===== src/rtl/capture_pkg.sv =====
`default_nettype none
// ============================================================================
//  Module      : capture_pkg
//  Description : Shared types and constants for the ADC capture sequencer:
//                FSM state encoding, register word offsets, CTRL/STATUS bit
//                positions and the STATUS word packing helper.
//  Revision    : 1.0  initial release
// ============================================================================
package capture_pkg;

    typedef enum logic [1:0] {
        ST_IDLE    = 2'd0,
        ST_ARMED   = 2'd1,
        ST_CAPTURE = 2'd2,
        ST_DONE    = 2'd3
    } cap_state_t;

    // Register word index (byte address bits [3:2])
    localparam logic [1:0] REG_CTRL   = 2'd0;
    localparam logic [1:0] REG_STATUS = 2'd1;
    localparam logic [1:0] REG_LEN    = 2'd2;
    localparam logic [1:0] REG_COUNT  = 2'd3;

    // CTRL bit positions
    localparam int CTRL_EN     = 0;
    localparam int CTRL_START  = 1;
    localparam int CTRL_IRQ_EN = 2;
    localparam int CTRL_ABORT  = 3;

    // STATUS bit positions
    localparam int STS_BUSY  = 0;
    localparam int STS_DONE  = 1;
    localparam int STS_OVF   = 2;
    localparam int STS_ARMED = 3;

    localparam logic [1:0] AXI_RESP_OKAY = 2'b00;

    // Pack the STATUS read word from its individual flags
    function automatic logic [31:0] status_word(input logic busy, input logic done,
                                                input logic ovf,  input logic armed);
        logic [31:0] w;
        w            = '0;
        w[STS_BUSY]  = busy;
        w[STS_DONE]  = done;
        w[STS_OVF]   = ovf;
        w[STS_ARMED] = armed;
        return w;
    endfunction

endpackage
`default_nettype wire


===== src/rtl/capture_axil_if.sv =====
`default_nettype none
// ============================================================================
//  Module      : capture_axil_if
//  Description : AXI4-Lite slave bus bundle used by the capture sequencer.
//                master modport = bus initiator (PS), slave modport = block.
//  Revision    : 1.0  initial release
// ============================================================================
interface capture_axil_if #(
    parameter int ADDR_W = 4
) ();
    logic [ADDR_W-1:0] awaddr;
    logic              awvalid;
    logic              awready;
    logic [31:0]       wdata;
    logic [3:0]        wstrb;
    logic              wvalid;
    logic              wready;
    logic [1:0]        bresp;
    logic              bvalid;
    logic              bready;
    logic [ADDR_W-1:0] araddr;
    logic              arvalid;
    logic              arready;
    logic [31:0]       rdata;
    logic [1:0]        rresp;
    logic              rvalid;
    logic              rready;

    modport master (
        output awaddr, awvalid, wdata, wstrb, wvalid, bready, araddr, arvalid, rready,
        input  awready, wready, bresp, bvalid, arready, rdata, rresp, rvalid
    );

    modport slave (
        input  awaddr, awvalid, wdata, wstrb, wvalid, bready, araddr, arvalid, rready,
        output awready, wready, bresp, bvalid, arready, rdata, rresp, rvalid
    );
endinterface
`default_nettype wire


===== src/rtl/capture_axil_regs.sv =====
`default_nettype none
// ============================================================================
//  Module      : capture_axil_regs
//  Description : AXI4-Lite handshake and register file for capture_ctrl.
//                CTRL (EN, IRQ_EN rw; START, ABORT self-clearing pulses),
//                STATUS (BUSY/ARMED live, DONE/OVF sticky w1c), LEN rw,
//                COUNT ro. Write strobes are ignored.
//  Revision    : 1.0  initial release
// ============================================================================
module capture_axil_regs
    import capture_pkg::*;
#(
    parameter int LEN_W  = 24,
    parameter int ADDR_W = 4
) (
    input  wire logic             clk,
    input  wire logic             resetn,
    capture_axil_if.slave         axil,
    output logic                  en_o,
    output logic                  irq_en_o,
    output logic                  start_o,
    output logic                  abort_o,
    output logic [LEN_W-1:0]      len_o,
    output logic                  irq_o,
    input  wire logic             busy_i,
    input  wire logic             armed_i,
    input  wire logic             done_set_i,
    input  wire logic             ovf_set_i,
    input  wire logic [LEN_W-1:0] count_i
);

    logic              awready_q;
    logic              bvalid_q;
    logic              arready_q;
    logic              rvalid_q;
    logic [31:0]       rdata_q;
    logic              en_q;
    logic              irq_en_q;
    logic              start_q;
    logic              abort_q;
    logic              done_q;
    logic              ovf_q;
    logic [LEN_W-1:0]  len_q;

    logic [ADDR_W-3:0] w_wr_idx;
    logic [ADDR_W-3:0] w_rd_idx;
    logic              w_wr_hs;
    logic              w_rd_hs;
    logic              w_w1c;
    logic [31:0]       w_rd_word;
    logic              w_unused;

    assign w_wr_idx = axil.awaddr[ADDR_W-1:2];
    assign w_rd_idx = axil.araddr[ADDR_W-1:2];
    // awready stays high for exactly the handshake cycle, so it qualifies the transfer
    assign w_wr_hs  = awready_q & axil.awvalid & axil.wvalid;
    assign w_rd_hs  = arready_q & axil.arvalid;
    assign w_w1c    = w_wr_hs & (w_wr_idx == (ADDR_W-2)'(REG_STATUS));

    assign w_unused = ^{axil.wstrb, axil.wdata, axil.awaddr[1:0], axil.araddr[1:0]};

    // Read data mux; any index outside the four words returns zero
    always_comb begin
        w_rd_word = '0;
        if (w_rd_idx == (ADDR_W-2)'(REG_CTRL)) begin
            w_rd_word[CTRL_EN]     = en_q;
            w_rd_word[CTRL_IRQ_EN] = irq_en_q;
        end else if (w_rd_idx == (ADDR_W-2)'(REG_STATUS)) begin
            w_rd_word = status_word(busy_i, done_q, ovf_q, armed_i);
        end else if (w_rd_idx == (ADDR_W-2)'(REG_LEN)) begin
            w_rd_word = 32'(len_q);
        end else if (w_rd_idx == (ADDR_W-2)'(REG_COUNT)) begin
            w_rd_word = 32'(count_i);
        end
    end

    // AXI-Lite channel handshakes and register updates
    always_ff @(posedge clk or negedge resetn) begin
        if (!resetn) begin
            awready_q <= 1'b0;
            bvalid_q  <= 1'b0;
            arready_q <= 1'b0;
            rvalid_q  <= 1'b0;
            rdata_q   <= '0;
            en_q      <= 1'b0;
            irq_en_q  <= 1'b0;
            start_q   <= 1'b0;
            abort_q   <= 1'b0;
            done_q    <= 1'b0;
            ovf_q     <= 1'b0;
            len_q     <= '0;
        end else begin
            start_q <= 1'b0;
            abort_q <= 1'b0;

            if (awready_q) begin
                awready_q <= 1'b0;
            end else if (axil.awvalid && axil.wvalid && !bvalid_q) begin
                awready_q <= 1'b1;
            end

            if (w_wr_hs) begin
                bvalid_q <= 1'b1;
            end else if (bvalid_q && axil.bready) begin
                bvalid_q <= 1'b0;
            end

            if (w_wr_hs && (w_wr_idx == (ADDR_W-2)'(REG_CTRL))) begin
                en_q     <= axil.wdata[CTRL_EN];
                irq_en_q <= axil.wdata[CTRL_IRQ_EN];
                abort_q  <= axil.wdata[CTRL_ABORT];
                // ABORT in the same write suppresses START
                start_q  <= axil.wdata[CTRL_START] & ~axil.wdata[CTRL_ABORT];
            end
            if (w_wr_hs && (w_wr_idx == (ADDR_W-2)'(REG_LEN))) begin
                len_q <= axil.wdata[LEN_W-1:0];
            end

            // Sticky flags: a new set event beats a simultaneous clear
            done_q <= done_set_i | (done_q & ~(w_w1c & axil.wdata[STS_DONE]));
            ovf_q  <= ovf_set_i  | (ovf_q  & ~(w_w1c & axil.wdata[STS_OVF]));

            if (arready_q) begin
                arready_q <= 1'b0;
            end else if (axil.arvalid && !rvalid_q) begin
                arready_q <= 1'b1;
            end

            if (w_rd_hs) begin
                rvalid_q <= 1'b1;
                rdata_q  <= w_rd_word;
            end else if (rvalid_q && axil.rready) begin
                rvalid_q <= 1'b0;
            end
        end
    end

    assign axil.awready = awready_q;
    assign axil.wready  = awready_q;
    assign axil.bvalid  = bvalid_q;
    assign axil.bresp   = AXI_RESP_OKAY;
    assign axil.arready = arready_q;
    assign axil.rvalid  = rvalid_q;
    assign axil.rdata   = rdata_q;
    assign axil.rresp   = AXI_RESP_OKAY;

    assign en_o     = en_q;
    assign irq_en_o = irq_en_q;
    assign start_o  = start_q;
    assign abort_o  = abort_q;
    assign len_o    = len_q;
    assign irq_o    = done_q & irq_en_q;

endmodule
`default_nettype wire


===== src/rtl/capture_ctrl.sv =====
`default_nettype none
// ============================================================================
//  Module      : capture_ctrl
//  Description : AXI4-Lite controlled ADC capture sequencer. On START streams
//                LEN samples to an AXI4-Stream master with tlast on the final
//                beat, then flags DONE / IRQ. Samples arriving while the
//                output beat is stalled are dropped and flagged as OVF.
//                Optional build macro CAPTURE_TRIG_EN adds a trig input and
//                an ARMED state that waits for a trig rising edge.
//  Revision    : 1.0  initial release
// ============================================================================
module capture_ctrl
    import capture_pkg::*;
#(
    parameter int DATA_W = 16,
    parameter int LEN_W  = 24,
    parameter int ADDR_W = 4
) (
    input  wire logic              clk,
    input  wire logic              resetn,
    capture_axil_if.slave          s_axi,
    input  wire logic              smp_valid,
    input  wire logic [DATA_W-1:0] smp_data,
    output logic                   m_tvalid,
    output logic [DATA_W-1:0]      m_tdata,
    output logic                   m_tlast,
    input  wire logic              m_tready,
`ifdef CAPTURE_TRIG_EN
    input  wire logic              trig,
`endif
    output logic                   irq
);

    logic              w_en;
    logic              w_irq_en;
    logic              w_start;
    logic              w_abort;
    logic [LEN_W-1:0]  w_len;

    cap_state_t        state_q;
    logic [LEN_W-1:0]  count_q;
    logic [LEN_W-1:0]  count_d;
    logic [LEN_W-1:0]  len_q;
    logic              tvalid_q;
    logic              tlast_q;
    logic [DATA_W-1:0] tdata_q;
`ifdef CAPTURE_TRIG_EN
    logic              trig_q;
`endif

    logic w_stop;
    logic w_accept;
    logic w_last_acc;
    logic w_load;
    logic w_ovf_set;
    logic w_done_set;
    logic w_busy;
    logic w_armed;
    logic w_unused;

    capture_axil_regs #(
        .LEN_W  (LEN_W),
        .ADDR_W (ADDR_W)
    ) u_regs (
        .clk        (clk),
        .resetn     (resetn),
        .axil       (s_axi),
        .en_o       (w_en),
        .irq_en_o   (w_irq_en),
        .start_o    (w_start),
        .abort_o    (w_abort),
        .len_o      (w_len),
        .irq_o      (irq),
        .busy_i     (w_busy),
        .armed_i    (w_armed),
        .done_set_i (w_done_set),
        .ovf_set_i  (w_ovf_set),
        .count_i    (count_q)
    );

    assign w_unused   = w_irq_en;
    assign w_stop     = w_abort | ~w_en;
    assign w_accept   = tvalid_q & m_tready;
    assign w_last_acc = w_accept & tlast_q;
    // Output register can take a new sample when empty or draining this cycle
    assign w_load     = smp_valid & (~tvalid_q | m_tready) & ~w_last_acc;
    assign count_d    = count_q + LEN_W'(w_accept);
    assign w_ovf_set  = (state_q == ST_CAPTURE) & ~w_stop & smp_valid & tvalid_q & ~m_tready;
    assign w_done_set = (state_q == ST_DONE);
    assign w_busy     = (state_q == ST_CAPTURE) | (state_q == ST_ARMED);
    assign w_armed    = (state_q == ST_ARMED);

    // Capture FSM with registered stream outputs and beat counter
    always_ff @(posedge clk or negedge resetn) begin
        if (!resetn) begin
            state_q  <= ST_IDLE;
            count_q  <= '0;
            len_q    <= '0;
            tvalid_q <= 1'b0;
            tlast_q  <= 1'b0;
            tdata_q  <= '0;
`ifdef CAPTURE_TRIG_EN
            trig_q   <= 1'b0;
`endif
        end else begin
`ifdef CAPTURE_TRIG_EN
            trig_q <= trig;
`endif
            case (state_q)
                ST_IDLE: begin
                    tvalid_q <= 1'b0;
                    tlast_q  <= 1'b0;
                    if (w_start && w_en && (w_len != '0)) begin
                        count_q <= '0;
                        len_q   <= w_len;
`ifdef CAPTURE_TRIG_EN
                        state_q <= ST_ARMED;
`else
                        state_q <= ST_CAPTURE;
`endif
                    end
                end
                ST_ARMED: begin
                    if (w_stop) begin
                        state_q <= ST_IDLE;
`ifdef CAPTURE_TRIG_EN
                    end else if (trig && !trig_q) begin
                        state_q <= ST_CAPTURE;
`endif
                    end
                end
                ST_CAPTURE: begin
                    if (w_stop) begin
                        state_q  <= ST_IDLE;
                        tvalid_q <= 1'b0;
                        tlast_q  <= 1'b0;
                    end else begin
                        if (w_accept) begin
                            count_q <= count_d;
                        end
                        if (w_last_acc) begin
                            state_q  <= ST_DONE;
                            tvalid_q <= 1'b0;
                            tlast_q  <= 1'b0;
                        end else if (w_load) begin
                            tvalid_q <= 1'b1;
                            tdata_q  <= smp_data;
                            // count_d is the index this new beat will occupy
                            tlast_q  <= (count_d == (len_q - LEN_W'(1)));
                        end else if (w_accept) begin
                            tvalid_q <= 1'b0;
                            tlast_q  <= 1'b0;
                        end
                    end
                end
                ST_DONE: begin
                    state_q <= ST_IDLE;
                end
                default: begin
                    state_q <= ST_IDLE;
                end
            endcase
        end
    end

    assign m_tvalid = tvalid_q;
    assign m_tdata  = tdata_q;
    assign m_tlast  = tlast_q;

endmodule
`default_nettype wire

===== src/flat_wrapper.sv =====
// flat-port wrapper written by rule: the top's interface ports become plain ports
module capture_ctrl_flat import capture_pkg::*;
#(
    parameter int DATA_W = 16,
    parameter int LEN_W  = 24,
    parameter int ADDR_W = 4
)
  (clk, resetn, smp_valid, smp_data, m_tvalid, m_tdata, m_tlast, m_tready, irq, s_axi_awaddr, s_axi_awvalid, s_axi_wdata, s_axi_wstrb, s_axi_wvalid, s_axi_bready, s_axi_araddr, s_axi_arvalid, s_axi_rready, s_axi_awready, s_axi_wready, s_axi_bresp, s_axi_bvalid, s_axi_arready, s_axi_rdata, s_axi_rresp, s_axi_rvalid);
  capture_axil_if #(.ADDR_W(ADDR_W)) s_axi_i ();
  input  wire logic clk;
  input  wire logic resetn;
  input  wire logic smp_valid;
  input  wire logic [DATA_W-1:0] smp_data;
  output logic m_tvalid;
  output logic [DATA_W-1:0] m_tdata;
  output logic m_tlast;
  input  wire logic m_tready;
  output logic irq;
  input wire logic [$bits(s_axi_i.awaddr)-1:0] s_axi_awaddr;
  input wire logic [$bits(s_axi_i.awvalid)-1:0] s_axi_awvalid;
  input wire logic [$bits(s_axi_i.wdata)-1:0] s_axi_wdata;
  input wire logic [$bits(s_axi_i.wstrb)-1:0] s_axi_wstrb;
  input wire logic [$bits(s_axi_i.wvalid)-1:0] s_axi_wvalid;
  input wire logic [$bits(s_axi_i.bready)-1:0] s_axi_bready;
  input wire logic [$bits(s_axi_i.araddr)-1:0] s_axi_araddr;
  input wire logic [$bits(s_axi_i.arvalid)-1:0] s_axi_arvalid;
  input wire logic [$bits(s_axi_i.rready)-1:0] s_axi_rready;
  output wire logic [$bits(s_axi_i.awready)-1:0] s_axi_awready;
  output wire logic [$bits(s_axi_i.wready)-1:0] s_axi_wready;
  output wire logic [$bits(s_axi_i.bresp)-1:0] s_axi_bresp;
  output wire logic [$bits(s_axi_i.bvalid)-1:0] s_axi_bvalid;
  output wire logic [$bits(s_axi_i.arready)-1:0] s_axi_arready;
  output wire logic [$bits(s_axi_i.rdata)-1:0] s_axi_rdata;
  output wire logic [$bits(s_axi_i.rresp)-1:0] s_axi_rresp;
  output wire logic [$bits(s_axi_i.rvalid)-1:0] s_axi_rvalid;
  assign s_axi_i.awaddr = s_axi_awaddr;
  assign s_axi_i.awvalid = s_axi_awvalid;
  assign s_axi_i.wdata = s_axi_wdata;
  assign s_axi_i.wstrb = s_axi_wstrb;
  assign s_axi_i.wvalid = s_axi_wvalid;
  assign s_axi_i.bready = s_axi_bready;
  assign s_axi_i.araddr = s_axi_araddr;
  assign s_axi_i.arvalid = s_axi_arvalid;
  assign s_axi_i.rready = s_axi_rready;
  assign s_axi_awready = s_axi_i.awready;
  assign s_axi_wready = s_axi_i.wready;
  assign s_axi_bresp = s_axi_i.bresp;
  assign s_axi_bvalid = s_axi_i.bvalid;
  assign s_axi_arready = s_axi_i.arready;
  assign s_axi_rdata = s_axi_i.rdata;
  assign s_axi_rresp = s_axi_i.rresp;
  assign s_axi_rvalid = s_axi_i.rvalid;
  capture_ctrl #(.DATA_W(DATA_W), .LEN_W(LEN_W), .ADDR_W(ADDR_W)) u_core (.clk(clk), .resetn(resetn), .s_axi(s_axi_i), .smp_valid(smp_valid), .smp_data(smp_data), .m_tvalid(m_tvalid), .m_tdata(m_tdata), .m_tlast(m_tlast), .m_tready(m_tready), .irq(irq));
endmodule

===== config.mk =====
export PLATFORM = asap7
export DESIGN_NAME = capture_ctrl_flat
export DESIGN_NICKNAME = d
export VERILOG_FILES = /design/src/rtl/capture_pkg.sv /design/src/rtl/capture_axil_if.sv /design/src/rtl/capture_axil_regs.sv /design/src/rtl/capture_ctrl.sv /design/src/flat_wrapper.sv
export SDC_FILE = /design/constraint.sdc
export NUM_CORES = 1
export LEC_CHECK = 0
export BUFFER_PORTS_ARGS = -buffer_cell BUFx2_ASAP7_75t_R
export CAP_MARGIN = 10
export CORE_ASPECT_RATIO = 1.5
export CORE_MARGIN = 2.5
export CORE_UTILIZATION = 60
export CORNER = TC
export CTS_CLUSTER_DIAMETER = 20
export CTS_CLUSTER_SIZE = 28
export DETAILED_ROUTE_END_ITERATION = 10
export PLACE_DENSITY = 0.85
export SYNTH_ARGS = -nofsm -noshare
export SYNTH_HDL_FRONTEND = slang
export SYNTH_SLANG_ARGS = --single-unit

===== constraint.sdc =====
# times in ps, capacitances in fF
create_clock -name clk -period 706 [get_ports clk]
set_input_delay 70.6 -clock clk [delete_from_list [all_inputs] [get_ports clk]]
set_output_delay 70.6 -clock clk [all_outputs]
set_load 5 [all_outputs]

===== asap7_excerpts/config.mk =====
# Some lines of asap7/config.mk
# A value set with ?= is a default, which the design's own settings replace.
export DONT_USE_CELLS          = *x1p*_ASAP7* *xp*_ASAP7*
export DONT_USE_CELLS          += SDF* ICG*
export PLACE_DENSITY ?= 0.60
export MIN_ROUTING_LAYER       ?= M2
export MIN_CLK_ROUTING_LAYER   ?= M4
export MAX_ROUTING_LAYER       ?= M7

===== asap7_excerpts/tech.lef =====
# Some lines of asap7/lef/asap7_tech_1x_201209.lef
LAYER M1
  TYPE ROUTING ;
  DIRECTION VERTICAL ;
  PITCH 0.036 ;
  WIDTH 0.018 ;
END M1
LAYER M2
  TYPE ROUTING ;
  DIRECTION HORIZONTAL ;
  WIDTH 0.018 ;
  PITCH 0.045 0.036 ;
END M2
LAYER M3
  TYPE ROUTING ;
  DIRECTION VERTICAL ;
  PITCH 0.036 ;
  WIDTH 0.018 ;
END M3
LAYER M4
  TYPE ROUTING ;
  DIRECTION HORIZONTAL ;
  PITCH 0.048 ;
  WIDTH 0.024 ;
END M4
LAYER M5
  TYPE ROUTING ;
  DIRECTION VERTICAL ;
  PITCH 0.048 ;
  WIDTH 0.024 ;
END M5
LAYER M6
  TYPE ROUTING ;
  DIRECTION HORIZONTAL ;
  PITCH 0.064 ;
  WIDTH 0.032 ;
END M6
LAYER M7
  TYPE ROUTING ;
  DIRECTION VERTICAL ;
  PITCH 0.064 ;
  WIDTH 0.032 ;
  TYPE ROUTING ;
  DIRECTION VERTICAL ;
END M7
# Some lines of asap7/lef/asap7sc7p5t_28_R_1x_220121a.lef
SITE asap7sc7p5t
  CLASS CORE ;
  SIZE 0.054 BY 0.270 ;
END asap7sc7p5t

===== asap7_excerpts/setRC.tcl =====
# Some lines of asap7/setRC.tcl
# kohm/um and fF/um, for estimates until the routed wires are extracted.
set_layer_rc -layer M2 -resistance 4.62311E-02 -capacitance 1.84542E-01
set_layer_rc -layer M3 -resistance 3.63251E-02 -capacitance 1.53955E-01
set_layer_rc -layer M4 -resistance 2.03083E-02 -capacitance 1.89434E-01
set_layer_rc -layer M5 -resistance 1.93005E-02 -capacitance 1.71593E-01
set_layer_rc -layer M6 -resistance 1.18619E-02 -capacitance 1.76146E-01
set_layer_rc -layer M7 -resistance 1.25311E-02 -capacitance 1.47030E-01
set_wire_rc -signal -resistance 3.23151E-02 -capacitance 1.73323E-01
set_wire_rc -clock -resistance 5.13971E-02 -capacitance 1.44549E-01

===== asap7_excerpts/cells.lib =====
/* Excerpt of the cell library that the flow read, with its values unchanged. Cells: for some kinds
   of gate, the type with the most instances after synthesis (run 1). Some cells of the worst setup
   path after layout (run 1) are included. Delay tables are given for some arcs of that path, cut to
   the rows and columns near its slews and loads. The other tables are samples, cut to their first
   index points. All files have the units and conditions of the first. Everything else is left out.
   */
/* asap7/lib/NLDM/asap7sc7p5t_AO_RVT_TT_nldm_211120.lib.gz */
library (asap7sc7p5t_AO_RVT_TT_nldm_211120) {
  delay_model : table_lookup;
  capacitive_load_unit (1,ff);
  leakage_power_unit : "1pW";
  time_unit : "1ps";
  voltage_unit : "1V";
  nom_temperature : 25;
  nom_voltage : 0.7;
  operating_conditions (PVT_0P7V_25C) {
    process : 1;
    temperature : 25;
    voltage : 0.7;
  }
  lu_table_template (delay_template_7x7_x1) {
    variable_1 : input_net_transition;
    variable_2 : total_output_net_capacitance;
  }
  power_lut_template (power_template_7x7_x1) {
    variable_1 : input_transition_time;
    variable_2 : total_output_net_capacitance;
  }
  cell (AO21x1_ASAP7_75t_R) {
    area : 0.08748;
    leakage_power () {
      value : 121.333;
    }
    pin (Y) {
      direction : output;
      function : "(A1 * A2) + (B)";
      internal_power () {
        related_pin : "B";
        when : "(!A1 * !A2)";
        rise_power (power_template_7x7_x1) {
          index_1 ("5, 10");
          index_2 ("0.72, 1.44, 2.88");
          values ( \
            "0.101072, 0.105126, 0.108445", \
            "0.096912, 0.100737, 0.104178" \
          );
        }
      }
    }
    pin (A1) {
      direction : input;
      capacitance : 0.556025;
      rise_capacitance : 0.556025;
      fall_capacitance : 0.547479;
    }
    pin (A2) {
      direction : input;
      capacitance : 0.57002;
      rise_capacitance : 0.57002;
      fall_capacitance : 0.56961;
    }
    pin (B) {
      direction : input;
      capacitance : 0.570737;
      rise_capacitance : 0.56451;
      fall_capacitance : 0.570737;
    }
  }
  cell (AO21x2_ASAP7_75t_R) {
    area : 0.10206;
    pin (Y) {
      direction : output;
      function : "(A1 * A2) + (B)";
      timing () {
        related_pin : "A1";
        timing_sense : positive_unate;
        timing_type : combinational;
        cell_rise (delay_template_7x7_x1) {
          index_1 ("10, 20");
          index_2 ("1.44, 2.88, 5.76");
          values ( \
            "21.4301, 25.0835, 31.4383", \
            "23.6579, 27.293, 33.6409" \
          );
        }
      }
    }
    pin (A1) {
      direction : input;
      capacitance : 0.556339;
      rise_capacitance : 0.556339;
      fall_capacitance : 0.548766;
    }
    pin (A2) {
      direction : input;
      capacitance : 0.5718;
      rise_capacitance : 0.5718;
      fall_capacitance : 0.571398;
    }
    pin (B) {
      direction : input;
      capacitance : 0.572446;
      rise_capacitance : 0.565206;
      fall_capacitance : 0.572446;
    }
  }
}
/* asap7/lib/NLDM/asap7sc7p5t_INVBUF_RVT_TT_nldm_220122.lib.gz */
library (asap7sc7p5t_INVBUF_RVT_TT_nldm_211120) {
  lu_table_template (delay_template_7x7_x1) {
    variable_1 : input_net_transition;
    variable_2 : total_output_net_capacitance;
  }
  cell (BUFx3_ASAP7_75t_R) {
    area : 0.08748;
    pin (Y) {
      direction : output;
      function : "A";
      timing () {
        related_pin : "A";
        timing_sense : positive_unate;
        timing_type : combinational;
        cell_fall (delay_template_7x7_x1) {
          index_1 ("10, 20, 40");
          index_2 ("23.04, 46.08");
          values ( \
            "43.6936, 68.7655", \
            "47.1618, 72.2073", \
            "53.6814, 78.6843" \
          );
        }
      }
    }
    pin (A) {
      direction : input;
      capacitance : 0.62959;
      rise_capacitance : 0.62959;
      fall_capacitance : 0.629566;
    }
  }
  cell (INVx1_ASAP7_75t_R) {
    area : 0.04374;
    leakage_power () {
      value : 51.1588;
    }
    pin (Y) {
      direction : output;
      function : "!A";
      timing () {
        related_pin : "A";
        timing_sense : negative_unate;
        timing_type : combinational;
        cell_fall (delay_template_7x7_x1) {
          index_1 ("40, 80, 160");
          index_2 ("1.44, 2.88");
          values ( \
            "17.8226, 24.5832", \
            "23.7179, 33.1966", \
            "31.2389, 44.3655" \
          );
        }
      }
    }
    pin (A) {
      direction : input;
      capacitance : 0.619928;
      rise_capacitance : 0.619928;
      fall_capacitance : 0.619647;
    }
  }
}
/* asap7/lib/NLDM/asap7sc7p5t_SEQ_RVT_TT_nldm_220123.lib */
library (asap7sc7p5t_SEQ_RVT_TT_nldm_220123) {
  lu_table_template (delay_template_7x7) {
    variable_1 : input_net_transition;
    variable_2 : total_output_net_capacitance;
  }
  power_lut_template (passive_power_template_7x1) {
    variable_1 : input_transition_time;
  }
  cell (DFFASRHQNx1_ASAP7_75t_R) {
    area : 0.37908;
    leakage_power () {
      value : 288.555;
    }
    pin (QN) {
      direction : output;
      function : "IQN";
      timing () {
        related_pin : "CLK";
        timing_sense : non_unate;
        timing_type : rising_edge;
        cell_rise (delay_template_7x7) {
          index_1 ("10, 20");
          index_2 ("1.44, 2.88, 5.76");
          values ( \
            "58.1956, 66.7304, 80.8384", \
            "61.5683, 70.0939, 84.197" \
          );
        }
      }
    }
    pin (CLK) {
      direction : input;
      capacitance : 0.462899;
      rise_capacitance : 0.462899;
      fall_capacitance : 0.461096;
      internal_power () {
        when : "(!D * !RESETN * !SETN * !QN)";
        rise_power (passive_power_template_7x1) {
          index_1 ("5, 10, 20");
          values ( \
            "0.267014, 0.264108, 0.259228" \
          );
        }
      }
    }
    pin (D) {
      direction : input;
      capacitance : 0.561679;
      rise_capacitance : 0.561679;
      fall_capacitance : 0.558755;
    }
    pin (RESETN) {
      direction : input;
      capacitance : 0.73979;
      rise_capacitance : 0.73979;
      fall_capacitance : 0.737324;
    }
    pin (SETN) {
      direction : input;
      capacitance : 1.07945;
      rise_capacitance : 1.07724;
      fall_capacitance : 1.07945;
    }
    ff (IQN,IQNN) {
      clear : "!SETN";
      clocked_on : "CLK";
      next_state : "!D";
      preset : "!RESETN";
    }
  }
}
/* asap7/lib/NLDM/asap7sc7p5t_SIMPLE_RVT_TT_nldm_211120.lib.gz */
library (asap7sc7p5t_SIMPLE_RVT_TT_nldm_211120) {
  lu_table_template (delay_template_7x7_x1) {
    variable_1 : input_net_transition;
    variable_2 : total_output_net_capacitance;
  }
  cell (AND2x2_ASAP7_75t_R) {
    area : 0.08748;
    leakage_power () {
      value : 149.786;
    }
    pin (Y) {
      direction : output;
      function : "(A * B)";
    }
    pin (A) {
      direction : input;
      capacitance : 0.483326;
      rise_capacitance : 0.483326;
      fall_capacitance : 0.470103;
    }
    pin (B) {
      direction : input;
      capacitance : 0.526322;
      rise_capacitance : 0.526025;
      fall_capacitance : 0.526322;
    }
  }
  cell (AND5x1_ASAP7_75t_R) {
    area : 0.11664;
    pin (Y) {
      direction : output;
      function : "(A * B * C * D * E)";
      timing () {
        related_pin : "B";
        timing_sense : positive_unate;
        timing_type : combinational;
        cell_rise (delay_template_7x7_x1) {
          index_1 ("10, 20");
          index_2 ("5.76, 11.52, 23.04");
          values ( \
            "58.3083, 81.8358, 127.496", \
            "60.5569, 84.0896, 129.775" \
          );
        }
      }
    }
    pin (A) {
      direction : input;
      capacitance : 0.515454;
      rise_capacitance : 0.513543;
      fall_capacitance : 0.515454;
    }
    pin (B) {
      direction : input;
      capacitance : 0.467662;
      rise_capacitance : 0.467662;
      fall_capacitance : 0.45698;
    }
    pin (C) {
      direction : input;
      capacitance : 0.466734;
      rise_capacitance : 0.466734;
      fall_capacitance : 0.454886;
    }
    pin (D) {
      direction : input;
      capacitance : 0.468173;
      rise_capacitance : 0.468173;
      fall_capacitance : 0.455267;
    }
    pin (E) {
      direction : input;
      capacitance : 0.505024;
      rise_capacitance : 0.505024;
      fall_capacitance : 0.491115;
    }
  }
  cell (OR4x1_ASAP7_75t_R) {
    area : 0.10206;
    pin (Y) {
      direction : output;
      function : "(A) + (B) + (C) + (D)";
      timing () {
        related_pin : "A";
        timing_sense : positive_unate;
        timing_type : combinational;
        cell_fall (delay_template_7x7_x1) {
          index_1 ("20, 40");
          index_2 ("2.88, 5.76, 11.52");
          values ( \
            "45.5377, 56.5837, 76.3293", \
            "51.1899, 62.2446, 81.9758" \
          );
        }
      }
    }
    pin (A) {
      direction : input;
      capacitance : 0.596175;
      rise_capacitance : 0.596175;
      fall_capacitance : 0.592498;
    }
    pin (B) {
      direction : input;
      capacitance : 0.551855;
      rise_capacitance : 0.541074;
      fall_capacitance : 0.551855;
    }
    pin (C) {
      direction : input;
      capacitance : 0.547777;
      rise_capacitance : 0.537029;
      fall_capacitance : 0.547777;
    }
    pin (D) {
      direction : input;
      capacitance : 0.567232;
      rise_capacitance : 0.554792;
      fall_capacitance : 0.567232;
    }
  }
}

The excerpt's cells in the synthesized netlist (run 1)

Instances and area:

| cell                          | count | area (sq um) |
|---|---|---|
| DFFASRHQNx1                   | 126   | 47.764 |
| AO21x1                        | 88    | 7.698 |
| INVx1                         | 85    | 3.718 |
| AND2x2                        | 63    | 5.511 |
| OR4x1                         | 16    | 1.633 |
| AND5x1                        | 7     | 0.816 |
| BUFx3                         | 3     | 0.262 |
| AO21x2                        | 1     | 0.102 |
| types not in the excerpt (33) | 384   | 42.267 |
| total                         | 773   | 109.773 |

Worst setup path after layout (run 1), arc by arc

Loads are pin plus wire capacitance. Wire resistance can move a delay away from a plain table lookup.

Kind: register -> register
Launch clock arrival: 82.8 ps

Arc by arc:

| cell        | arc       | edges        | wire delay to the input (ps) | input slew (ps) | load (fF) | arc delay (ps) | arrival at the output (ps) |
|---|---|---|---|---|---|---|---|
| DFFASRHQNx1 | CLK -> QN | rise -> rise | 0.0                          | 15.2            | 4.90      | 78.1           | 160.8 |
| INVx1       | A -> Y    | rise -> fall | 0.6                          | 58.6            | 1.85      | 22.8           | 184.3 |
| OR4x1       | A -> Y    | fall -> fall | 0.1                          | 26.4            | 6.77      | 61.3           | 245.7 |
| OR4x1       | B -> Y    | fall -> fall | 0.8                          | 56.9            | 0.91      | 46.3           | 292.8 |
| BUFx3       | A -> Y    | fall -> fall | 0.1                          | 15.9            | 30.71     | 49.8           | 342.7 |
| AOI221x1    | C -> Y    | fall -> rise | 1.8                          | 81.9            | 0.62      | 26.3           | 370.8 |
| AND4x1      | D -> Y    | rise -> rise | 0.0                          | 32.1            | 1.01      | 35.3           | 406.1 |
| AND4x1      | B -> Y    | rise -> rise | 0.1                          | 17.2            | 0.76      | 30.8           | 437.1 |
| AND5x1      | B -> Y    | rise -> rise | 0.1                          | 14.7            | 0.92      | 39.6           | 476.7 |
| AO21x2      | A1 -> Y   | rise -> rise | 0.1                          | 18.0            | 0.69      | 21.3           | 498.2 |

Arrival: 498.2 ps
Data required time: 773.8 ps
Setup slack: 275.5 ps

==> summary.md, run 1 <==
| Metric | Value |
|---|---|
| Status | `complete, no violations` |
| Die height | `~22 um` |
| M2 Wirelength | `778 um` |
| Die X | `between 15 and 20 um` |
| Via density | `6.88` |
| Final Cycle Share | `0.610` |
| Setup TNS | `0 ps` |
| Die area | `346 um^2` |
| Crit path launch type | `flop` |
| Critical Path Max Stage Delay | `78 ps` |
| Vias in the first global route | `7,068` |
| Worst skew pair latency | `roughly 86 ps` |
| Pwr per Cell Area | `4750 nW/um^2` |
| Core ar. | `178 um^2` |
| Final setup vio count | `0` |
| Worst Path Required | `just under 800 ps` |
| Reg clk slew, reported paths | `17 ps` |
| Largest net degree at the start of global routing | `75` |
| Least-Margin Pin Slew | `about 260 ps` |
| CP Capture Type | `flop` |
| Post-synthesis sequential area ratio | `0.435` |
| WL M4 | `268 um` |
| CP Max Fanout | `34` |
| Leakage Power | `97.0 nW` |
| Worst path arrival time | `498 ps` |
| Vias | `7,693` |
| Area delta synth->final | `16.7%` |
| M3 wire length | `between 1000 and 1500 um` |
| Yosys warnings | `1` |
| Post-layout nets | `1,054` |
| Inserted Clock Buffers | `17` |
| CTS Sinks | `approximately 130` |
| Hold Violations, Final | `0` |
| TritonCTS clock tree | `done` |
| N_diodes | `0` |
| Crit path max-delay family | `simple AND/OR/NAND/NOR gates` |
| Routability Congestion | `approximately 0.6` |
| Remaining antenna violation count | `0` |
| #FFs+latches synth | `126` |
| Final wirelength | `2380 um` |
| GRT Total Usage | `0.0826` |
| Syn avg cell area | `0.142 um^2` |
| CTS root buf | `BUFx4` |
| F_max | `2.32 GHz` |
| H-tree Lvls | `4` |
| DRT iter0 DRCs | `201` |
| DRC | `0` |
| Slew headroom | `0.172` |
| Layout cell share with drive strength beyond 1 | `0.311` |
| RSZ-0062 raised after global routing | `false` |
| Drt wl/cell | `2.13 um` |
| Global route overflow | `0` |
| Post-CTS setup buffer count | `0` |
| Pre-antenna DRT Iters | `4` |
| Critical path, cell by cell | `INVx1 -> OR4x1 -> OR4x1 -> BUFx3 -> AOI221x1 -> AND4x1 -> AND4x1 -> AND5x1 -> AO21x2` |
| Min-Delay Path Class | `primary input to flop` |
| Fillers | `907` |
| Setup CP Type | `flop to flop` |
| Pins Over Slew Limit | `0` |
| Finished Core Util | `0.721` |
| CP Buf/Inv Count | `2` |
| Fin crit period | `~430 ps` |
| Slowest CP cell | `DFFASRHQNx1` |
| Hpwl dp | `1790 um` |
| Deepest clock path buffer count | `2` |
| Clk_skew | `8.28 ps` |
| Global-route wire length before repair | `3720 um` |
| Count of different cell masters after synthesis | `41` |
| Peak supply drop | `2.82 mV` |
| I/O Pins | `129` |
| Syn Inst Count | `a little under 800` |
| Max Cap Violations | `0` |
| Buffers on Ports | `100` |
| Post-Synthesis Cell Area | `110 um^2` |
| Placement row count | `60` |
| Starting Density | `0.618` |
logic make-up after synthesis:
family / Yosys count / share of synthesized area
AOI/OAI and AO/OA: 196 / 0.190
xor gates and xnor gates: 58 / 0.0855
buffers and inverters: 136 / 0.0699
DFF: 126 / 0.435
other: 2 / 0.000797
and+or+nand+nor: 255 / 0.219
timing repair:
action	in CTS	in global routing
endpoints found under the hold margin	1	2
hold buffers	1	2
resized for setup	0	0
worst paths after layout:
check,startpoint,end,slack [ps],depth (start not counted)
min reg2reg,u_core.u_regs.axil.rdata[12],u_core.u_regs.axil.rdata[12],57,1
min in group asynchronous,resetn,u_core.u_regs.len_o[21],17,1
max,u_core.state_q[0],u_core.m_tlast,276,9
max in group asynchronous,resetn,u_core.m_tdata[8],545,2
max reg2reg,u_core.state_q[0],u_core.m_tlast,276,9
min,s_axi_wdata[8],u_core.u_regs.len_o[8],4,2
cell type report:
class	instances	area (um^2)	area share
Clock inverter	14	1.39	0.0108
Inverter	87	3.86	0.0302
Tap cell	120	3.50	0.0273
Tie cell	138	6.04	0.0471
Multi-Input combinational cell	509	54.3	0.424
Clock buffer	18	3.44	0.0269
Timing Repair Buffer	106	7.84	0.0612
Sequential cell	126	47.8	0.373
layout by cell type (no fill, tap or decap), drive strengths merged, types with 9 or more instances in the layout:
master and count:
OR2 11, OA21 32, AND4 20, TIEHI 126
TIELO 12, BUF 124, OAI22 22, NAND2 33
OAI21 15, AOI21 27, DFFASRHQN 126, INV 101
OR3 16, OR4 17, NOR2 40, AO21 89
AND2 63, AND3 38, XNOR2 49, AND5 10
XOR2 9
per-layer routing:
| layer | GRT usage | vias to the layer above | share of wire |
|---|---|---|---|
| M1 | - | 2877 | - |
| M2 | 0.166 | 4222 | 0.33 |
| M3 | 0.177 | 520 | 0.52 |
| M4 | 0.0324 | 74 | 0.11 |
| M5 | 0.0267 | 0 | 0.036 |
| M6 | 0 | 0 | 0 |
| M7 | 0 | - | 0 |
metrics by stage:
| stage | hold WS (ps) | total power [W] | cells | area [um^2] | setup WS (ps) |
|---|---|---|---|---|---|
| 2_1_floorplan | 49.4 | 0.000363 | 909 | 116 | 317 |
| 3_3_place_gp | 56.5 | 0.000397 | 1083 | 123 | 282 |
| 3_5_place_dp | 57.0 | 0.000399 | 1083 | 123 | 277 |
| 4_1_cts | 3.88 | 0.000610 | 1116 | 128 | 274 |
| 5_1_grt | 0.499 | 0.000626 | 1118 | 128 | 264 |
| 6_report | 4.10 | 0.000608 | 1118 | 128 | 276 |
flip-flops by register name, indices dropped and copies added, names as in the netlist, 2 cells and up:
signal,cells
u_core.len_q,24
u_core.state_q,2
u_core.m_tdata,16
u_core.u_regs.axil.rdata,24
u_core.count_q,24
u_core.u_regs.len_o,24
cells in the mapped netlist:
master	n	area share
OR2x2	11	0.0088
BUFx6f	2	0.0027
OA33x2	1	0.0013
OAI22x1	22	0.029
AOI21x1	27	0.029
AND4x1	17	0.016
INVx4	1	0.00080
OR3x1	16	0.013
AO21x2	1	0.00093
OR5x1	4	0.0043
XNOR2x1	5	0.0080
XOR2x1	1	0.0016
OA211x2	2	0.0021
AO221x1	3	0.0040
INVx2	1	0.00053
AND3x1	38	0.030
NOR2x1	40	0.032
TIEHIx1	1	0.00040
AND2x2	63	0.050
AOI221x1	1	0.0019
OA21x2	32	0.030
OAI21x1	15	0.016
AO32x1	1	0.0011
BUFx2	43	0.029
BUFx3	3	0.0024
AO31x2	1	0.0021
AND5x1	7	0.0074
XNOR2x2	44	0.064
OR4x1	16	0.015
BUFx4f	1	0.0011
NAND2x1	33	0.026
NOR3x1	3	0.0044
AND4x2	3	0.0032
DFFASRHQNx1	126	0.44
INVx1	85	0.034
AND5x2	3	0.0080
AO22x1	2	0.0024
XOR2x2	8	0.012
OR4x2	1	0.0011
AO21x1	88	0.070
TIELOx1	1	0.00040
power by group:
part | switching, W | internal, W
Sequential | 0.0000303 | 0.000195
Combinational | 0.0000870 | 0.0000836
Clock | 0.000101 | 0.000112
Total | 0.000218 | 0.000390
Note: power is estimated with default switching activity, not from simulation.
==> inputs of run 2 (changes only) <==
CORE_UTILIZATION = 53   (was 60)
PLACE_DENSITY = 0.79   (was 0.85)
clock period = 380 ps   (was 706 ps; I/O delays follow)
==> summary.md, run 2 (synthesis gave the netlist of run 1 again) <==
| Metric | Value |
|---|---|
| CTS Sinks | `126 (unchanged)` |
| Leakage Power | `117 nW (+20%)` |
| Critical Path Max Stage Delay | `79 ps (about the same)` |
| Post-layout nets | `1,210 (+15%)` |
| CP Capture Type | `flop` |
| Global-route wire length before repair | `4060 um (+9.1%)` |
| Crit path launch type | `flop` |
| Starting Density | `0.545 (-0.0735)` |
| Min-Delay Path Class | `primary input to flop` |
| Die height | `22.6 um (+4.9%)` |
| H-tree Lvls | `4 (unchanged)` |
| Worst Path Required | `447 ps (-327 ps)` |
| Routability Congestion | `0.552 (-10%)` |
| Drt wl/cell | `2.02 um (-4.9%)` |
| Fin crit period | `383 ps (-47.9 ps)` |
| Commonest non-fill, non-tap cell in the layout | `BUFx2` |
| Inserted Clock Buffers | `17 (unchanged)` |
| Largest net degree at the start of global routing | `62 (-17%)` |
| Die X | `16.8 um (+4.4%)` |
| DRC | `0 (unchanged)` |
| Final wirelength | `2590 um (+9.1%)` |
| Setup ws final | `-2.59 ps (-278 ps)` |
| Most frequent cells in the layout | `BUFx2 (200), DFFASRHQNx1 (126), TIEHIx1 (126), AO21x1 (88), INVx1 (85)` |
| Setup CP Type | `flop to flop` |
| Hold Violations, Final | `0 (unchanged)` |
| Failing checks | `negative setup slack` |
| DRT iter0 DRCs | `204 (+1.5%)` |
| F_max | `2.61 GHz (+13%)` |
| RSZ-0062 raised after global routing | `true` |
| Pins Over Slew Limit | `0 (unchanged)` |
| Least-Margin Pin Slew | `252 ps (-12.6 ps)` |
| DP Worst Slack | `4.27 ps (-273 ps)` |
| Placement row count | `64 (+6.7%)` |
| N_diodes | `0 (unchanged)` |
| Status | `complete, but fails checks` |
| Slew headroom | `0.211 (+0.0392)` |
| Slowest CP cell | `DFFASRHQNx1` |
| Final setup vio count | `1 (+1)` |
| Max Cap Violations | `0 (unchanged)` |
| Setup TNS | `-2.59 ps (-2.59 ps)` |
| Clk_skew | `7.07 ps (-1.21 ps)` |
| Reg clk slew, reported paths | `15 ps (about the same)` |
| Critical path, cell by cell | `OR2x2 -> OR4x2 -> OR3x1 -> XNOR2x2 -> XNOR2x2 -> AND4x1 -> AND5x1 -> AO21x2` |
| Layout cell share with drive strength beyond 1 | `0.404 (+0.0932)` |
| GRT Total Usage | `0.0832 (+0.000564)` |
| Global route overflow | `0 (unchanged)` |
| Pre-antenna DRT Iters | `4 (unchanged)` |
| Hpwl dp | `1920 um (+6.8%)` |
| Remaining antenna violation count | `0 (unchanged)` |
| Core ar. | `202 um^2 (+13%)` |
| Peak supply drop | `3.49 mV (+24%)` |
| Die area | `379 um^2 (+9.5%)` |
| I/O Pins | `129 (unchanged)` |
| Finished Core Util | `0.701 (-0.0205)` |
| Deepest clock path buffer count | `2 (unchanged)` |
| Worst skew pair latency | `87 ps (about the same)` |
| CP Max Fanout | `7 (-79%)` |
| Vias in the first global route | `7,853 (+11%)` |
| Pwr per Cell Area | `8450 nW/um^2 (+78%)` |
| CTS root buf | `BUFx4` |
| Via density | `6.58 (-4.4%)` |
| TritonCTS clock tree | `done` |
| Area delta synth->final | `28.7%` |
| Worst path arrival time | `450 ps (-49 ps)` |
| Cell mode on critical path | `XNOR2x2` |
| Buffers on Ports | `100 (unchanged)` |
| Tot Pwr | `0.00119 W (+96%)` |
| Vias | `8,431 (+9.6%)` |
| Final Cycle Share | `1.01 (+0.397)` |
==> run 2: cell count changes in the layout (fill, tap and decap cells not counted), sizes merged <==
cell  previous run  this run
BUF            124       288
INV            101        93
==> run 2: critical path, delay by kind of cell, from the launching register on <==
family / cells / cell delay (ps)
AND/OR/NAND/NOR: 5 / 201
XOR/XNOR: 2 / 59
flip-flops: 1 / 79
AO/OA/AOI/OAI: 1 / 22
==> run 2: path summary, 6_finish.rpt <==
path,startpoint,to,slack [ps],depth (start not counted)
worst max-delay path,u_core.count_q[3],u_core.m_tlast,-3,8
worst min-delay path,m_tready,u_core.u_regs.ovf_q,3,4
worst max register to register,u_core.count_q[3],u_core.m_tlast,-3,8
worst min register to register,u_core.u_regs.axil.rdata[9],u_core.u_regs.axil.rdata[9],56,1
max in group asynchronous,resetn,u_core.u_regs.len_o[21],288,4
min in group asynchronous,resetn,u_core.count_q[9],7,4
==> run 2: power breakdown <==
group	switching [W]	internal, W
Clock	0.000164	0.000266
Combinational	0.000174	0.000174
Sequential	0.0000528	0.000362
==> run 2: metrics by stage <==
stage / instance area, um^2 / hold slack [ps] / std cells
final: 141 / 2.55 / 1282
after CTS: 141 / 0.301 / 1281
after detailed placement: 128 / 51.8 / 1149
after floorplan: 116 / 16.8 / 909
after global placement: 128 / 51.1 / 1149
after global routing: 141 / 0.583 / 1282
==> run 2: area by class of cell <==
class                           instances  area (um^2)
Sequential cell                       126         47.8
Clock inverter                          6        0.525
Clock buffer                           26         4.86
Multi-Input combinational cell        509         54.3
Fill cell                             983         60.3
Tie cell                              138         6.04
Tap cell                              128         3.73
Inverter                               87         3.86
Timing Repair Buffer                  262         20.2
==> run 2: what timing repair did <==
action | 4_1_cts | 5_1_grt
setup buffers | 1 | 1
hold buffers | 99 | 0
hold endpoints to repair | 95 | 0
endpoints found under the setup margin | 1 | 1
pin swaps | 1 | 4
resized for setup | 0 | 0
==> run 2: layer usage <==
metal	track usage	wire length, um	up-vias
M7	0	0	-
M6	0	0	0
M5	0.0268	104	0
M4	0.0358	318	72
M3	0.175	1310	529
M2	0.167	855	4639
M1	-	-	3191
==> inputs of run 3 (changes only) <==
==> constraint.sdc (replaced) <==
# times in ps, capacitances in fF
create_clock -name clk -period 380 [get_ports clk]
set_input_delay 76 -clock clk [delete_from_list [all_inputs] [get_ports clk]]
set_output_delay 76 -clock clk [all_outputs]
set_load 5 [all_outputs]
==> summary.md, run 3 (synthesis gave the netlist of run 1 again) <==
| Metric | Value |
|---|---|
| Status | `complete, but fails checks` |
| Failing checks | `negative setup slack` |
| Deepest clock path buffer count | `2 (unchanged)` |
| CP endpoint | `u_core.m_tlast` |
| Most frequent cells in the layout | `DFFASRHQNx1 (126), TIEHIx1 (126), BUFx2 (101), AO21x1 (88), INVx1 (85)` |
| Slew headroom | `0.213 (+0.00154)` |
| CTS Sinks | `126 (unchanged)` |
| CP Max Fanout | `8 (+1)` |
| Worst setup path start | `u_core.count_q[3]` |
| CTS root buf | `BUFx4` |
| Reg area | `47.8 um^2 (unchanged)` |
| Hold Violations, Final | `0 (unchanged)` |
| Worst Path Required | `446 ps (about the same)` |
| Cell mode on critical path | `XNOR2x2` |
| TritonCTS clock tree | `done` |
| Peak supply drop | `2.69 mV (-23%)` |
| R2R depth | `9 (+1)` |
| Drt wl/cell | `2.09 um (+3.2%)` |
| Die area | `379 um^2 (unchanged)` |
| Placed Area | `129 um^2 (+0.41%)` |
| R2R setup slack | `-6 ps (-3 ps)` |
| F_max | `2.59 GHz (-0.76%)` |
| Global-route wire length before repair | `3900 um (-3.9%)` |
| Inserted Clock Buffers | `17 (unchanged)` |
| Remaining antenna violation count | `0 (unchanged)` |
| Vias in the first global route | `7,483 (-4.7%)` |
| Die height | `22.6 um (unchanged)` |
| CP Capture Type | `flop` |
| Hpwl dp | `1950 um (+1.6%)` |
| Leakage Power | `112 nW (-4.1%)` |
| Multi-input gate area | `54.3 um^2 (about the same)` |
| Worst skew pair latency | `87 ps (about the same)` |
| Area delta synth->final | `22.9%` |
| Starting Density | `0.545 (unchanged)` |
| Max Cap Violations | `0 (unchanged)` |
| Fin crit period | `386 ps (+2.92 ps)` |
| Worst path arrival time | `451 ps (+2 ps)` |
| Core ar. | `202 um^2 (unchanged)` |
| Critical Path Max Stage Delay | `61 ps (-18 ps)` |
| Worst r2r src | `u_core.count_q[3]` |
| Hold Path Depth | `2 (-2)` |
| DRT iter0 DRCs | `238 (+17%)` |
| GRT Total Usage | `0.0802 (-0.00295)` |
| Pwr per Cell Area | `8590 nW/um^2 (+1.6%)` |
| I/O Pins | `129 (unchanged)` |
| Setup ws final | `-5.51 ps (-2.92 ps)` |
| Critical path, cell by cell | `BUFx6f -> OR2x2 -> OR4x2 -> OR3x1 -> XNOR2x2 -> XNOR2x2 -> AND4x1 -> AND5x1 -> AO21x2` |
| DRC | `0 (unchanged)` |
| Least-Margin Pin Slew | `252 ps (-0.492 ps)` |
| Dpl cells | `1,153 (+0.35%)` |
| Setup TNS | `-5.51 ps (-2.92 ps)` |
| Final Cycle Share | `1.01 (+0.00769)` |
| RSZ-0062 raised after global routing | `true` |
| Fillers | `1,043 (+6.1%)` |
| Vias | `8,007 (-5.0%)` |
| Crit path launch type | `flop` |
| RR Endpoint | `u_core.m_tlast` |
| Reg clk slew, reported paths | `15 ps (about the same)` |
| H-tree Lvls | `4 (unchanged)` |
| Buffers on Ports | `100 (unchanged)` |
| Fin cells | `1,194 (-6.9%)` |
| Tot Pwr | `0.00116 W (-2.9%)` |
| Final setup vio count | `1 (unchanged)` |
| Design Area, Final | `135 um^2 (-4.5%)` |
| Pins Over Slew Limit | `0 (unchanged)` |
| N_diodes | `0 (unchanged)` |
| Pre-antenna DRT Iters | `4 (unchanged)` |
| Post-layout nets | `1,122 (-7.3%)` |
| Setup CP Type | `flop to flop` |
| Final wirelength | `2490 um (-3.9%)` |
| Slowest CP cell | `OR4x2` |
| Die X | `16.8 um (unchanged)` |
| Largest net degree at the start of global routing | `57 (-8.1%)` |
| Global route overflow | `0 (unchanged)` |
| Via density | `6.71 (+2.0%)` |
| Placement row count | `64 (unchanged)` |
| Clk_skew | `6.66 ps (-0.403 ps)` |
| Min-Delay Path Class | `primary input to flop` |
| Routability Congestion | `0.571 (+3.5%)` |
| Layout cell share with drive strength beyond 1 | `0.356 (-0.0483)` |
==> run 3: cell types whose count changed in the layout (fill, tap and decap cells not counted) <==
cell | before | now
INVx4 | 5 | 3
BUFx6f | 1 | 6
BUFx8 | 3 | 1
BUFx10 | 21 | 19
BUFx2 | 200 | 101
INVx3 | 1 | 5
OR4x1 | 16 | 15
OR4x2 | 1 | 2
INVx5 | 1 | 3
INVx6 | 0 | 1
BUFx3 | 62 | 67
==> run 3: report_power, final <==
part / leakage [nW] / internal (W) / switching [W] / total (W)
Clock: 7.32 / 0.000239 / 0.000173 / 0.000413
Combinational: 83.3 / 0.000163 / 0.000170 / 0.000333
Sequential: 21.2 / 0.000362 / 0.0000514 / 0.000413
==> run 3: timing repair <==
item	CTS	global route
setup buffers	4	3
pin swaps	8	12
endpoints found under the setup margin	1	1
hold endpoints to repair	5	0
hold buffers	2	0
resized for setup	1	0
==> run 3: cell type report <==
class / count / area share
inverters: 87 / 0.0286
well taps: 128 / 0.0277
repair buffers: 174 / 0.105
clock inverters: 11 / 0.00713
tie cells: 138 / 0.0448
multi-input cells: 509 / 0.402
flip-flops and latches: 126 / 0.354
clock buffers: 21 / 0.0308
==> run 3: metal layers <==
layer | routed length (um) | track usage
M7 | 0 | 0
M2 | 802 | 0.161
M6 | 0 | 0
M3 | 1260 | 0.168
M5 | 89 | 0.0256
M4 | 340 | 0.0365
==> run 3: worst min path at each step <==
stage	end	slack (ps)	start
2_1_floorplan	u_core.count_q[0]	55	resetn
3_3_place_gp	u_core.u_regs.axil.rdata[9]	57	u_core.u_regs.axil.rdata[9]
3_5_place_dp	u_core.u_regs.axil.rdata[22]	57	u_core.u_regs.axil.rdata[22]
4_1_cts	u_core.u_regs.axil.awready	5	s_axi_wvalid
5_1_grt	u_core.u_regs.axil.awready	3	s_axi_wvalid
6_report	u_core.u_regs.axil.awready	9	s_axi_awvalid
==> run 3: through the flow <==
| step | util | setup slack, ps | hold slack [ps] |
|---|---|---|---|
| after floorplan | - | -3.83 | 54.8 |
| final | 0.669 | -5.51 | 8.66 |
| after detailed placement | 0.640 | -8.00 | 56.6 |
| after global routing | 0.669 | -8.22 | 2.65 |
| after CTS | 0.668 | 0.0589 | 4.62 |
| after global placement | 0.640 | -5.81 | 56.8 |
==> run 3: critical path: cells and delay by family, from the launching register on <==
kind / cells / cell delay [ps]
AOI/OAI and AO/OA: 1 / 21
xor gates and xnor gates: 2 / 59
buffers and inverters: 1 / 24
DFF: 1 / 60
and+or+nand+nor: 5 / 197
